`src/rtl/instr_sequencer.sv`:
```
// Instruction sequencer: holds a small instruction store and issues a run of
// words from address 0 to the datapath over a valid/ready handshake.
module instr_sequencer #(
  parameter int DEPTH = 32,
  parameter int AW    = 5
) (
  input  logic          clk,
  input  logic          rst,
  input  logic          load_we,
  input  logic [AW-1:0] load_addr,
  input  logic [19:0]   load_data,
  input  logic          start,
  input  logic [AW:0]   count,
  input  logic          instr_ready,
  output logic [19:0]   instr_out,
  output logic          instr_valid,
  output logic [AW-1:0] pc,
  output logic          busy,
  output logic          done,
  output logic [AW:0]   bad_sel_cnt
);

  localparam int DATA_W = 20;

  localparam logic [1:0] S_IDLE  = 2'd0;
  localparam logic [1:0] S_FETCH = 2'd1;
  localparam logic [1:0] S_ISSUE = 2'd2;
  localparam logic [1:0] S_DONE  = 2'd3;

  localparam logic [AW:0]   MAX_LEN = (AW+1)'(DEPTH);
  localparam logic [AW:0]   CNT_ONE = (AW+1)'(1);
  localparam logic [AW-1:0] PC_ONE  = AW'(1);

  logic [DATA_W-1:0] r_store [DEPTH];
  logic [1:0]        r_state;
  logic [AW-1:0]     r_pc;
  logic [AW:0]       r_issued;
  logic [AW:0]       r_run_len;
  logic [AW:0]       r_bad_cnt;
  logic [DATA_W-1:0] r_instr_p1;

  logic        w_idle;
  logic [AW:0] w_issued_nxt;

  function automatic logic sel_illegal(input logic [2:0] sel);
    return (sel == 3'b011) || (sel == 3'b101);
  endfunction

  // Illegal-sel words still issue, but must never write a result.
  function automatic logic [DATA_W-1:0] sanitize(input logic [DATA_W-1:0] w);
    logic [DATA_W-1:0] o;
    o = w;
    if (sel_illegal(w[12:10])) o[18] = 1'b0;
    return o;
  endfunction

  assign w_idle       = (r_state == S_IDLE);
  assign w_issued_nxt = r_issued + CNT_ONE;

  // Store is never cleared by reset; writes only land while idle.
  always_ff @(posedge clk) begin
    if (!rst && w_idle && load_we) r_store[load_addr] <= load_data;
  end

  always_ff @(posedge clk) begin
    if (rst) begin
      r_state    <= S_IDLE;
      r_pc       <= '0;
      r_issued   <= '0;
      r_run_len  <= '0;
      r_bad_cnt  <= '0;
      r_instr_p1 <= '0;
    end else begin
      case (r_state)
        S_IDLE: begin
          if (start) begin
            if (count == '0) begin
              r_state <= S_DONE;
            end else begin
              r_state   <= S_FETCH;
              r_pc      <= '0;
              r_issued  <= '0;
              r_bad_cnt <= '0;
              r_run_len <= (count > MAX_LEN) ? MAX_LEN : count;
            end
          end
        end
        // fetch -> issue register (p1)
        S_FETCH: begin
          r_instr_p1 <= sanitize(r_store[r_pc]);
          r_state    <= S_ISSUE;
        end
        S_ISSUE: begin
          if (instr_ready) begin
            r_issued <= w_issued_nxt;
            if (sel_illegal(r_instr_p1[12:10])) r_bad_cnt <= r_bad_cnt + CNT_ONE;
            if (w_issued_nxt == r_run_len) begin
              r_state <= S_DONE;
            end else begin
              r_pc    <= r_pc + PC_ONE;
              r_state <= S_FETCH;
            end
          end
        end
        S_DONE:  r_state <= S_IDLE;
        default: r_state <= S_IDLE;
      endcase
    end
  end

  assign instr_out   = r_instr_p1;
  assign instr_valid = (r_state == S_ISSUE);
  assign pc          = r_pc;
  assign busy        = (r_state == S_FETCH) || (r_state == S_ISSUE);
  assign done        = (r_state == S_DONE);
  assign bad_sel_cnt = r_bad_cnt;

endmodule

```
`config.mk`:
```
export PLATFORM = asap7
export DESIGN_NAME = instr_sequencer
export DESIGN_NICKNAME = d
export VERILOG_FILES = /design/src/rtl/instr_sequencer.sv
export SDC_FILE = /design/constraint.sdc
export NUM_CORES = 1
export LEC_CHECK = 0
export BUFFER_PORTS_ARGS = -buffer_cell BUFx2_ASAP7_75t_R
export CORE_MARGIN = 1.2
export CORE_UTILIZATION = 40
export CORNER = TC
export CTS_CLUSTER_DIAMETER = 15
export DETAILED_ROUTE_END_ITERATION = 7
export GPL_TIMING_DRIVEN = 0
export PLACE_DENSITY_LB_ADDON = 0.25
export SLEW_MARGIN = 20
export SYNTH_ARGS = -nofsm -noshare
export SYNTH_HDL_FRONTEND = slang
export SYNTH_SLANG_ARGS = --single-unit
```
`constraint.sdc`:
```
# times in ps, capacitances in fF
create_clock -name clk -period 490 [get_ports clk]
set_input_delay 24.5 -clock clk [delete_from_list [all_inputs] [get_ports clk]]
set_output_delay 24.5 -clock clk [all_outputs]
set_load 5 [all_outputs]
```
* Word level (Yosys, flattened, before mapping)
Memories as Yosys holds them, arrays and structs flattened. A register that Yosys moved wholly into a read port is not among the register bits.
Cells that the tools add are included.
** Storage, ports and cells
- Register bits after elaboration :: 45
- Memory bits (writable) :: 640
- Memories :: 1
** Memories
- r_store :: words 32, bits a word 20, rd ports 1, clocked after Yosys merged registers in 1, wr ports 1, RTL line 34 : logic [DATA_W-1:0] r_store [DEPTH];
** Operators by class
- Add/sub/neg operators :: 3
- Magnitude comparators :: 1
- Eq/ne operators :: 13
- Multiplexer cells :: 23
- Bitwise operators :: 1
- Reduce and logical (&&, ||, !) cells :: 14
** Operators with widths (count)
- $mux W6 :: 6
- $mux W5 :: 6
- $pmux W6 S2 :: 2
- $add A6 B1 Y6 const B :: 2
- $pmux W5 S2 :: 1
- $reduce_and A5 Y1 :: 2
- $mux W2 :: 4
- $ne A2 B2 Y1 const B :: 4
- $pmux W2 S4 :: 1
- $eq A3 B2 Y1 const B :: 2
- $eq A3 B3 Y1 const B :: 2
- $eq A6 B6 Y1 :: 1
- $gt A6 B6 Y1 const B :: 1
- $logic_not A6 Y1 :: 1
- $add A5 B1 Y5 const B :: 1
- $eq A2 B2 Y1 const B :: 2
- $reduce_and A4 Y1 :: 1
- $logic_or A1 B1 Y1 :: 3
- $mux W1 :: 3
- $reduce_and A3 Y1 :: 1
- $eq A2 B1 Y1 const B :: 1
- $logic_and A1 B1 Y1 :: 2
- $logic_not A2 Y1 :: 1
- $ne A2 B1 Y1 const B :: 1
- other kinds (4) :: 4

* Depth between registers and ports, before layout
Gate-level depths: netlist of the first run.
- Word-level depth :: 7
- Gate-level depth with buffers :: 11
- Gate-level depth less buffers :: 7

* Worst setup path after synthesis of the first run
Ideal clock, no wire load.
- Path type :: reg2reg
- Start :: register r_issued[0]
- End :: register with a tool-made name
- Setup time :: 20.2 ps
- Data arrival time :: 300.8 ps
- Data required time :: 469.8 ps
- Slack :: 169.0 ps
- Stages on the path, launching flop included :: 9
- Buffers on the path :: 1
- Period minus slack after synthesis :: 321.0 ps
- Path through :: DFFHQNx1 > BUFx2 > OR5x1 > XNOR2x2 > XOR2x2 > OA31x2 > AND2x2 > AND4x1 > OA21x2
** RTL lines
- start: declaration :: RTL line 37 : logic [AW:0] r_issued;
- start signal: assignment :: RTL line 95 : r_issued <= w_issued_nxt;

* Worst setup path after layout of the first run
- Start :: register r_state[0]
- End :: output port busy
** Between the ends
- Longest elaborated chain between the ends :: 2
- Elaborated cells on any way between the ends :: 3
** RTL lines
- start: declaration :: RTL line 35 : logic [1:0] r_state;
- start signal: assignment :: RTL line 67 : r_state <= S_IDLE;
- start signal: assignment :: RTL line 78 : r_state <= S_DONE;
- start signal: assignment :: RTL line 80 : r_state <= S_FETCH;
- $eq A2 B1 Y1 / $eq A2 B2 Y1 (equally long branches) :: RTL line 114 : assign busy = (r_state == S_FETCH) || (r_state == S_ISSUE);
- $logic_or A1 B1 Y1 (*) :: RTL line 114
- end: declaration :: RTL line 18 : output logic busy,
Mark *: on every way between the ends. The rest lies on a longest branch, timed or not.

==> results of run 1 <==
==> final cells by class <==
class / instances / area [µm²] / share of cell area
clock inverters: 7 / 0.816 / 0.00161
inverters: 326 / 14.3 / 0.0282
well taps: 313 / 9.13 / 0.0180
clock buffers: 65 / 17.0 / 0.0336
flip-flops and latches: 690 / 201 / 0.397
plain buffers: 331 / 26.4 / 0.0522
repair buffers: 176 / 12.8 / 0.0253
multi-input cells: 2408 / 225 / 0.444
==> kinds of logic after synthesis <==
| group | share of synthesized area |
|---|---|
| AOI/OAI and AO/OA | 0.244 |
| xor gates and xnor gates | 0.00481 |
| buffers and inverters | 0.0873 |
| DFF | 0.431 |
| and+or+nand+nor | 0.233 |
==> worst max-delay path: cells and delay by family (launching register included) <==
family | cells | cell delay, ps
and+or+nand+nor | 2 | 76
buffers and inverters | 4 | 144
DFF | 1 | 60
==> cells in the final DEF (no fill, tap or decap), types with 2 or more instances in the layout <==
cell / n
XNOR2x2: 9
OR4x1: 5
INVx3: 5
NAND2x1: 299
OR2x2: 32
AO221x1: 8
AO33x2: 8
DFFHQNx1: 690
BUFx6f: 4
BUFx2: 467
NOR2x1: 661
AO21x1: 725
AND4x1: 12
OA21x2: 46
BUFx8: 5
AO32x1: 4
BUFx4f: 11
BUFx3: 31
OA211x2: 316
BUFx24: 5
INVx1: 324
AND2x2: 49
BUFx10: 6
BUFx12f: 7
OR3x1: 147
OR5x1: 2
BUFx16f: 36
OAI21x1: 30
AOI21x1: 16
AND3x1: 28
XOR2x2: 5
INVx5: 2
==> state kept, by name (all words and copies together), names as in the netlist, named ones only <==
| signal | flops |
|---|---|
| r_run_len | 6 |
| r_store | 640 |
| pc | 5 |
| instr_out | 20 |
| bad_sel_cnt | 6 |
| r_issued | 6 |
| r_state | 2 |
==> layer usage <==
metal / part of all wire / GRT usage / up-vias
M1: - / - / 12800
M2: 0.40 / 0.279 / 19200
M3: 0.47 / 0.232 / 2059
M4: 0.11 / 0.0275 / 191
M5: 0.021 / 0.0177 / 2
M6: 0.000075 / 0 / 0
M7: 0 / 0 / -
==> worst paths after layout <==
path                               startpoint                           to  slack [ps]  depth (start not counted)
setup / recovery      r_state[0]$_SDFFE_PP0P_                         busy          83                          6
hold / removal                    instr_ready      r_state[0]$_SDFFE_PP0P_           9                          5
setup reg to reg                         flop   instr_out[19]$_SDFFE_PP0P_          83                          9
hold reg to reg   bad_sel_cnt[5]$_SDFFE_PP0P_  bad_sel_cnt[5]$_SDFFE_PP0P_          71                          2
==> report_power, final <==
part	leakage [nW]	switching, mW	internal (mW)	total [mW]
Combinational	270	0.393	0.599	0.993
Sequential	154	0.241	2.18	2.42
Clock	27.0	0.613	0.734	1.35
Total	451	1.25	3.51	4.76
==> what timing repair did <==
item,in CTS,in global routing
hold endpoints to repair,608,0
endpoints found under the setup margin,0,0
hold buffers,109,0
resized for setup,0,0
==> metrics.md, run 1 <==
| Metric | Value |
|---|---|
| Synthesized area per cell | 0.124 µm² |
| Vias in the first global route | 29300 |
| Max-slew headroom | 0.670 |
| RSZ-0062 raised after global routing | no |
| Fin nets | 4009 |
| Drt first pass iters | 4 |
| Max cap viols | 0 |
| Slew at the pin with the worst max-slew slack | roughly 110 ps |
| FMAX | 2460 MHz |
| Asr flop ratio synth | 0 |
| M2 wire length | 5290 µm |
| Synth Flop Type | DFFHQNx1 |
| Cell count after placement | 4135 |
| Initial DRC count | 810 |
| Worst-case clock skew | 11.0 ps |
| Core area | approximately 0.0012 mm² |
| WHS | 8.79 ps |
| Antenna cells | 0 |
| DP Worst Slack | 100 ps |
| M4 wire len | 1410 µm |
| Synth Instances | 3755 |
| Fin crit share | 0.831 |
| Rows | between 100 and 150 |
| Net Count, Synth | 3791 |
| DRT antenna net count | 0 |
| Total power | 4.76 mW |
| First-pass GRT wire length | between 15000 and 20000 µm |
| Die Span Y | 36.6 µm |
| Post-route design area | 507 µm² |
| Post-route insts no fill | 4316 |
| Die X | around 37 µm |
| Via count of the routed design | around 34000 |
| Crit path time final | 407 ps |
| Fraction of layout cells with a size suffix above 1 | 0.262 |
| Ranking of synthesized cells by area | DFFHQNx1 (43%), AO21x1 (14%), NOR2x1 (12%) |
| Gr ovfl total | 0 |
| Nature of the critical path startpoint | flop |
| CP most frequent cell | BUFx2 |
| IO Port Bufs | 67 |
| Wire length on M3 | 6290 µm |
| DIE AREA | 0.00134 mm² |
| Fin util | 0.440 |
| Slew Limit Fails | 0 |
| Syn Std Cell Area | around 470 µm² |
| RD Place Congestion | around 0.6 |
| Worst Path Arrival | 383 ps |
| Count of final setup violators | 0 |
| Post-synthesis sequential area ratio | 0.431 |
| Commonest cells post-synth | AO21x1 (725), DFFHQNx1 (690), NOR2x1 (661) |
| Max clock buf depth | 3 |
| Warnings from Yosys | 1 |
| Unique masters post-synth | 34 |
| PD cells | 9400 mW/mm² |
| I/O pin count | 70 |
| Fin. Hold Viols | 0 |
| Slowest cell on crit path | DFFHQNx1 |
| Area delta synth->final | 8.53% |
| Worst path cell trace | BUFx2 > INVx1 > AND2x2 > BUFx2 > OR2x2 > BUFx2 |
| H-tree Lvls | 2 |
| Num CTS Buffers | 40 |
| Post-synth top area share | 0.431 |
| Worst Setup End Kind | output pin |
| Post-DR wirelength/cell | 3.07 µm |
| CP peak stage delay | 60 ps |
| Count leader, synth | AO21x1 |
| CTS tree | built |
| Residual DRC | 0 |
| Fillers | about 5900 |
| Register bit total from synthesis | slightly below 700 |
| Worst-skew pair later-pin latency | 99 ps |
| Detailed Route WL | 13300 µm |
| GRT Util Overall | 0.115 |
| Worst-path fanout max | 10 |
| Req. time, crit path | 466 ps |
| Clk pin slew, worst setup/hold paths | 17 ps |
| Setup TNS | 0 ps |
| CTS Sinks | between 600 and 700 |
| Starting Density | 0.406 |
| Cell Area, Placed | approximately 480 µm² |
| Yosys top cell by area | DFFHQNx1 |
| Max rail drop VDD | 3.81 mV |
| Status | completed |
| DP HPWL | ~9600 µm |
| HP Class | input pin to flop |
| P_leak | 451 nW |
| Largest net degree at the start of global routing | 25 |
| Post-CTS setup buffer count | 0 |
| Setup ws final | 82.8 ps |
| Root Buffer | BUFx8 |
| Crit Path Class | flop to output pin |
| Vias per cell | 7.95 |
Power figures use the tool's default switching activity.
==> run 2, diff against run 1 <==
Clock period 490 ps to 425 ps, I/O delays scaled along.
==> run 2 against run 1 <==
Effect of this change:
- clock power is 15% higher
- non-clock buffer count increased by 4
- wire length about the same
- combinational power grew 16%
- highest routed layer is now M7
==> metrics.md, run 2 (same netlist as run 1, synthesis figures left out) <==
| Metric | Value |
|---|---|
| Status | completed |
| Worst-case clock skew | 10.3 ps (-0.710 ps) |
| Die Span Y | 36.6 µm (unchanged) |
| Max rail drop VDD | 4.39 mV (+15%) |
| Worst Setup End Kind | flop |
| Top Family by Delay on Critical Path | buffers and inverters |
| Via count of the routed design | 34400 (+0.19%) |
| Root Buffer | BUFx8 |
| Total power | 5.49 mW (+15%) |
| Residual DRC | 0 (unchanged) |
| Crit path time final | 405 ps |
| PD cells | 10800 mW/mm² (+15%) |
| Clk pin slew, worst setup/hold paths | 17 ps (about the same) |
| Number of flip-flops in the largest register | 640 (unchanged) |
| Most common cell after layout, fill and taps aside | AO21x1 |
| Worst path cell trace | INVx1 > BUFx2 > BUFx2 > OA211x2 > OR3x1 > AO21x1 > AND3x1 > AO21x1 > OA21x2 |
| Max-slew headroom | 0.680 (+0.0106) |
| Worst Path Arrival | 493 ps (+111 ps) |
| I/O pin count | 70 (unchanged) |
| CP Buf/Inv Count | 3 (-1) |
| Slew Limit Fails | 0 (unchanged) |
| Slew at the pin with the worst max-slew slack | 102 ps (-3.40 ps) |
| Drt first pass iters | 4 (unchanged) |
| CTS Sinks | 690 (unchanged) |
| Vias in the first global route | 29300 (+0.099%) |
| Fraction of layout cells with a size suffix above 1 | 0.263 (+0.000737) |
| Post-DR wirelength/cell | 3.07 µm (about the same) |
| Core area | 0.00115 mm² (unchanged) |
| CP peak stage delay | 62 ps (+3 ps) |
| GRT Util Overall | 0.115 (+0.000136) |
| Gr ovfl total | 0 (unchanged) |
| Vias per cell | 7.96 (about the same) |
| Req. time, crit path | 514 ps (+48 ps) |
| Slowest cell on crit path | DFFHQNx1 |
| Max clock buf depth | 3 (unchanged) |
| Largest net degree at the start of global routing | 25 (unchanged) |
| RD Place Congestion | 0.608 (unchanged) |
| Crit Path Class | flop to flop |
| WHS | 7.15 ps (-1.64 ps) |
| Fin util | 0.441 (about the same) |
| Rows | 125 (unchanged) |
| First-pass GRT wire length | 18800 µm (+0.11%) |
| HP Class | input pin to flop |
| CTS tree | built |
| Setup TNS | 0 ps (unchanged) |
| P_leak | 452 nW (about the same) |
| Detailed Route WL | 13300 µm (about the same) |
| DP HPWL | 9590 µm (unchanged) |
| H-tree Lvls | 2 (unchanged) |
| Nature of the critical path startpoint | flop |
| Post-cts sizing count | 0 (unchanged) |
| Initial DRC count | 723 (-11%) |
| RSZ-0062 raised after global routing | no |
| FMAX | 2470 MHz |
| Worst-path fanout max | 10 (unchanged) |
| Antenna cells | 0 (unchanged) |
| Num CTS Buffers | 40 (unchanged) |
| Cell Area, Placed | 481 µm² (unchanged) |
| DIE AREA | 0.00134 mm² (unchanged) |
| Max cap viols | 0 (unchanged) |
| Die X | 36.6 µm (unchanged) |
| Post-route design area | 507 µm² (about the same) |
| DRT antenna net count | 0 (unchanged) |
| Most frequent cells in the layout | AO21x1 (725), DFFHQNx1 (690), NOR2x1 (661) |
| Worst-skew pair later-pin latency | 98 ps (about the same) |
| Fin crit share | 0.952 |
| IO Port Bufs | 67 (unchanged) |
| Fin. Hold Viols | 0 (unchanged) |
| Fin nets | 4013 (+0.10%) |
| Most flops, register | r_store |
| Count of final setup violators | 0 (unchanged) |
| Starting Density | 0.406 (unchanged) |
| Area delta synth->final | 8.59% (about the same) |
[run 2: changes by cell type in the layout (fill, tap and decap cells not counted), sizes merged]
cell  before  now
BUF      572  576
[run 2: path summary, 6_finish.rpt]
path	slack (ps)	from	depth (start not counted)	to
max	20	flop	9	instr_out[19]$_SDFFE_PP0P_
min reg2reg	71	bad_sel_cnt[5]$_SDFFE_PP0P_	2	bad_sel_cnt[5]$_SDFFE_PP0P_
max reg2reg	20	flop	9	instr_out[19]$_SDFFE_PP0P_
min	7	instr_ready	5	r_state[0]$_SDFFE_PP0P_
[run 2: where the power goes]
| group | internal (mW) | switching (mW) | total (mW) |
|---|---|---|---|
| Clock | 0.846 | 0.707 | 1.55 |
| Sequential | 2.51 | 0.278 | 2.79 |
| Combinational | 0.691 | 0.454 | 1.15 |
| Total | 4.05 | 1.44 | 5.49 |
[run 2: cell type report]
cell class              count  area, µm²
fillers                  5924        643
multi-input cells        2408        225
flip-flops and latches    690        201
plain buffers             331       26.4
clock buffers              65       17.0
inverters                 326       14.3
repair buffers            180       13.1
well taps                 313       9.13
clock inverters             7      0.816
[run 2: metrics by stage]
stage | setup slack [ps] | std cells
final | 20.4 | 4320
after global routing | 7.09 | 4320
after CTS | 17.0 | 4320
after detailed placement | 35.4 | 4135
after global placement | 36.8 | 4135
after floorplan | 104 | 3755
[run 2: worst reg2reg max path: stages (launching register included)]
cell	delay (ps)
DFFHQNx1	62
INVx1	44
BUFx2	52
BUFx2	47
OA211x2	58
OR3x1	30
AO21x1	24
AND3x1	19
AO21x1	30
OA21x2	29
[run 2: repair_timing]
item	CTS	global route
setup endpoints to repair	0	0
endpoints found under the hold margin	653	0
hold buffers	113	0
setup buffers	0	0
[run 2: layer usage]
metal / part of all wire / wire length [µm] / track usage / up-vias
M1: - / - / - / 12800
M2: 0.40 / 5300 / 0.280 / 19300
M3: 0.47 / 6280 / 0.232 / 2048
M4: 0.11 / 1410 / 0.0275 / 186
M5: 0.020 / 270 / 0.0176 / 4
M6: 0.000075 / 1 / 0 / 2
M7: 0.00023 / 3 / 0 / -
==> run 3, diff against run 2 <==
Settings changed: PLACE_DENSITY_LB_ADDON 0.25 to 0.1.
Clock period 425 ps to 515 ps, I/O delays scaled along.
==> run 3 against run 2 <==
Effect of this change:
- clock-buffer cell count stayed put
- wire length is 5.5% higher
- non-clock buffer count is 2 higher
- clock skew is 1.1 ps higher
- via count is 0.47% higher
- global-route usage is 0.66 points higher
- fmax is 3.2% lower
- sequential cell count stayed put
- largest power group unchanged
==> metrics.md, run 3 (same netlist as run 1, synthesis figures left out) <==
| Metric | Value |
|---|---|
| Post-DR wirelength/cell | 3.25 µm (+5.6%) |
| Max cap viols | 0 (unchanged) |
| Fin. Hold Viols | 0 (unchanged) |
| Hold Crit Start | load_data[12] |
| Drt first pass iters | 4 (unchanged) |
| Wire length on M3 | 6640 µm (+5.7%) |
| I/O pin count | 70 (unchanged) |
| Req. time, crit path | 607 ps (+93 ps) |
| Detailed Route WL | 14000 µm (+5.5%) |
| Starting Density | 0.406 (unchanged) |
| Clock power share | 0.269 (-0.014) |
| Die Span Y | 36.6 µm (unchanged) |
| Vias in the first global route | 29200 (-0.47%) |
| M4 wire len | 1040 µm (-26%) |
| Root Buffer | BUFx8 |
| Antenna cells | 0 (unchanged) |
| Core area | 0.00115 mm² (unchanged) |
| Slew Limit Fails | 0 (unchanged) |
| Status | completed |
| Comb pwr share | 0.213 (+0.004) |
| Count of final setup violators | 0 (unchanged) |
| Fin nets | 4016 (+0.075%) |
| Sequential share of power | 0.518 (+0.010) |
| Nature of the critical path startpoint | flop |
| Slew at the pin with the worst max-slew slack | 106 ps (+3.92 ps) |
| Worst Setup End Kind | flop |
| Most flops, register | r_store |
| Worst Path Arrival | 510 ps (+17 ps) |
| Residual DRC | 0 (unchanged) |
| DRT antenna net count | 0 (unchanged) |
| Die X | 36.6 µm (unchanged) |
| RD Place Congestion | 0.611 (+0.53%) |
| Setup TNS | 0 ps (unchanged) |
| Most common cell after layout, fill and taps aside | AO21x1 |
| Number of flip-flops in the largest register | 640 (unchanged) |
| CTS Sinks | 690 (unchanged) |
| Post-route insts no fill | 4316 (-0.093%) |
| Max clock buf depth | 3 (unchanged) |
| Num CTS Buffers | 41 (+2.5%) |
| Most frequent cells in the layout | AO21x1 (725), DFFHQNx1 (690), NOR2x1 (661) |
| WHS | 9.18 ps (+2.03 ps) |
| P_leak | 449 nW (-0.65%) |
| Worst-skew pair later-pin latency | 103 ps (+5 ps) |
| Total power | 4.45 mW (-19%) |
| M2 wire length | 6070 µm (+14%) |
| Worst-case clock skew | 11.4 ps (+1.08 ps) |
| Internal power | 3.27 mW (-19%) |
| Area delta synth->final | 8.17% |
| Initial DRC count | 871 (+20%) |
| DIE AREA | 0.00134 mm² (unchanged) |
| CTS tree | built |
| Vias per cell | 8.00 (+0.56%) |
| HP Class | input pin to flop |
| Fraction of layout cells with a size suffix above 1 | 0.262 (-0.000737) |
| RSZ-0062 raised after global routing | no |
| Rows | 125 (unchanged) |
| GRT Util Overall | 0.121 (+0.00660) |
| Sw Ratio | 0.265 (+0.00303) |
| First-pass GRT wire length | 19400 µm (+3.5%) |
| PD cells | 8810 mW/mm² (-19%) |
| Crit Path Class | flop to flop |
| Worst-path fanout max | 10 (unchanged) |
| Max rail drop VDD | 3.11 mV (-29%) |
| Max-slew headroom | 0.668 (-0.0122) |
| Fin crit share | 0.811 (-0.141) |
| Via count of the routed design | 34500 (+0.47%) |
| H-tree Lvls | 2 (unchanged) |
| FMAX | 2390 MHz (-3.2%) |
| Largest net degree at the start of global routing | 22 (-12%) |
| Clk pin slew, worst setup/hold paths | 16 ps (about the same) |
| Gr ovfl total | 0 (unchanged) |
| Post-cts sizing count | 0 (unchanged) |
| Cell count after placement | 4135 (unchanged) |
| Switching power | 1.18 mW (-18%) |
| IO Port Bufs | 67 (unchanged) |
| Crit path time final | 418 ps (+13.2 ps) |
| DP HPWL | 10100 µm (+5.1%) |
## run 3: worst paths after layout
path | end | slack [ps] | cells after the start
setup reg to reg | instr_out[8]$_SDFFE_PP0P_ | 97 | 9
hold / removal | r_store[5][12]$_DFFE_PP_ | 9 | 5
setup / recovery | instr_out[8]$_SDFFE_PP0P_ | 97 | 9
hold reg to reg | bad_sel_cnt[5]$_SDFFE_PP0P_ | 70 | 2
## run 3: timing repair
| action | 4_1_cts | 5_1_grt |
|---|---|---|
| hold buffers | 115 | 0 |
| hold endpoints to repair | 658 | 0 |
| setup buffers | 0 | 0 |
| setup endpoints to repair | 0 | 0 |
## run 3: worst max-delay path, stage by stage, from the launching register on
cell and delay (ps):
DFFHQNx1 53, BUFx6f 26, BUFx3 33, BUFx2 45
BUFx2 50, OR3x1 40, AO21x1 25, OA211x2 37
OR3x1 41, OA211x2 43
## run 3: stage by stage
stage	util	area, µm²	setup WS, ps
floorplan	-	467	194
global placement	0.418	481	117
detailed placement	0.418	481	117
CTS	0.439	505	90.4
global route	0.439	505	79.6
finish	0.439	505	97.1
## run 3: cell type report
class,instances,area [µm²]
flip-flops and latches,690,201
clock buffers,65,15.6
clock inverters,1,0.146
well taps,313,9.13
fillers,6039,645
multi-input cells,2408,225
repair buffers,182,13.3
plain buffers,331,26.4
inverters,326,14.3
## run 3: power groups by stage
| stage | logic, mW | registers, mW | clock network, mW |
|---|---|---|---|
| final | 0.948 | 2.30 | 1.19 |
| after global routing | 0.996 | 2.32 | 1.25 |
| after CTS | 0.943 | 2.31 | 1.20 |
| after detailed placement | 0.917 | 2.35 | 0 |
| after global placement | 0.913 | 2.35 | 0 |
| after floorplan | 0.815 | 2.33 | 0 |
## run 3: per-layer routing
metal,track usage,share of wire,up-vias
M1,-,-,12800
M2,0.308,0.43,19800
M3,0.243,0.47,1755
M4,0.0202,0.074,184
M5,0.0181,0.018,4
M6,0,0,2
M7,0.000536,0.00050,-
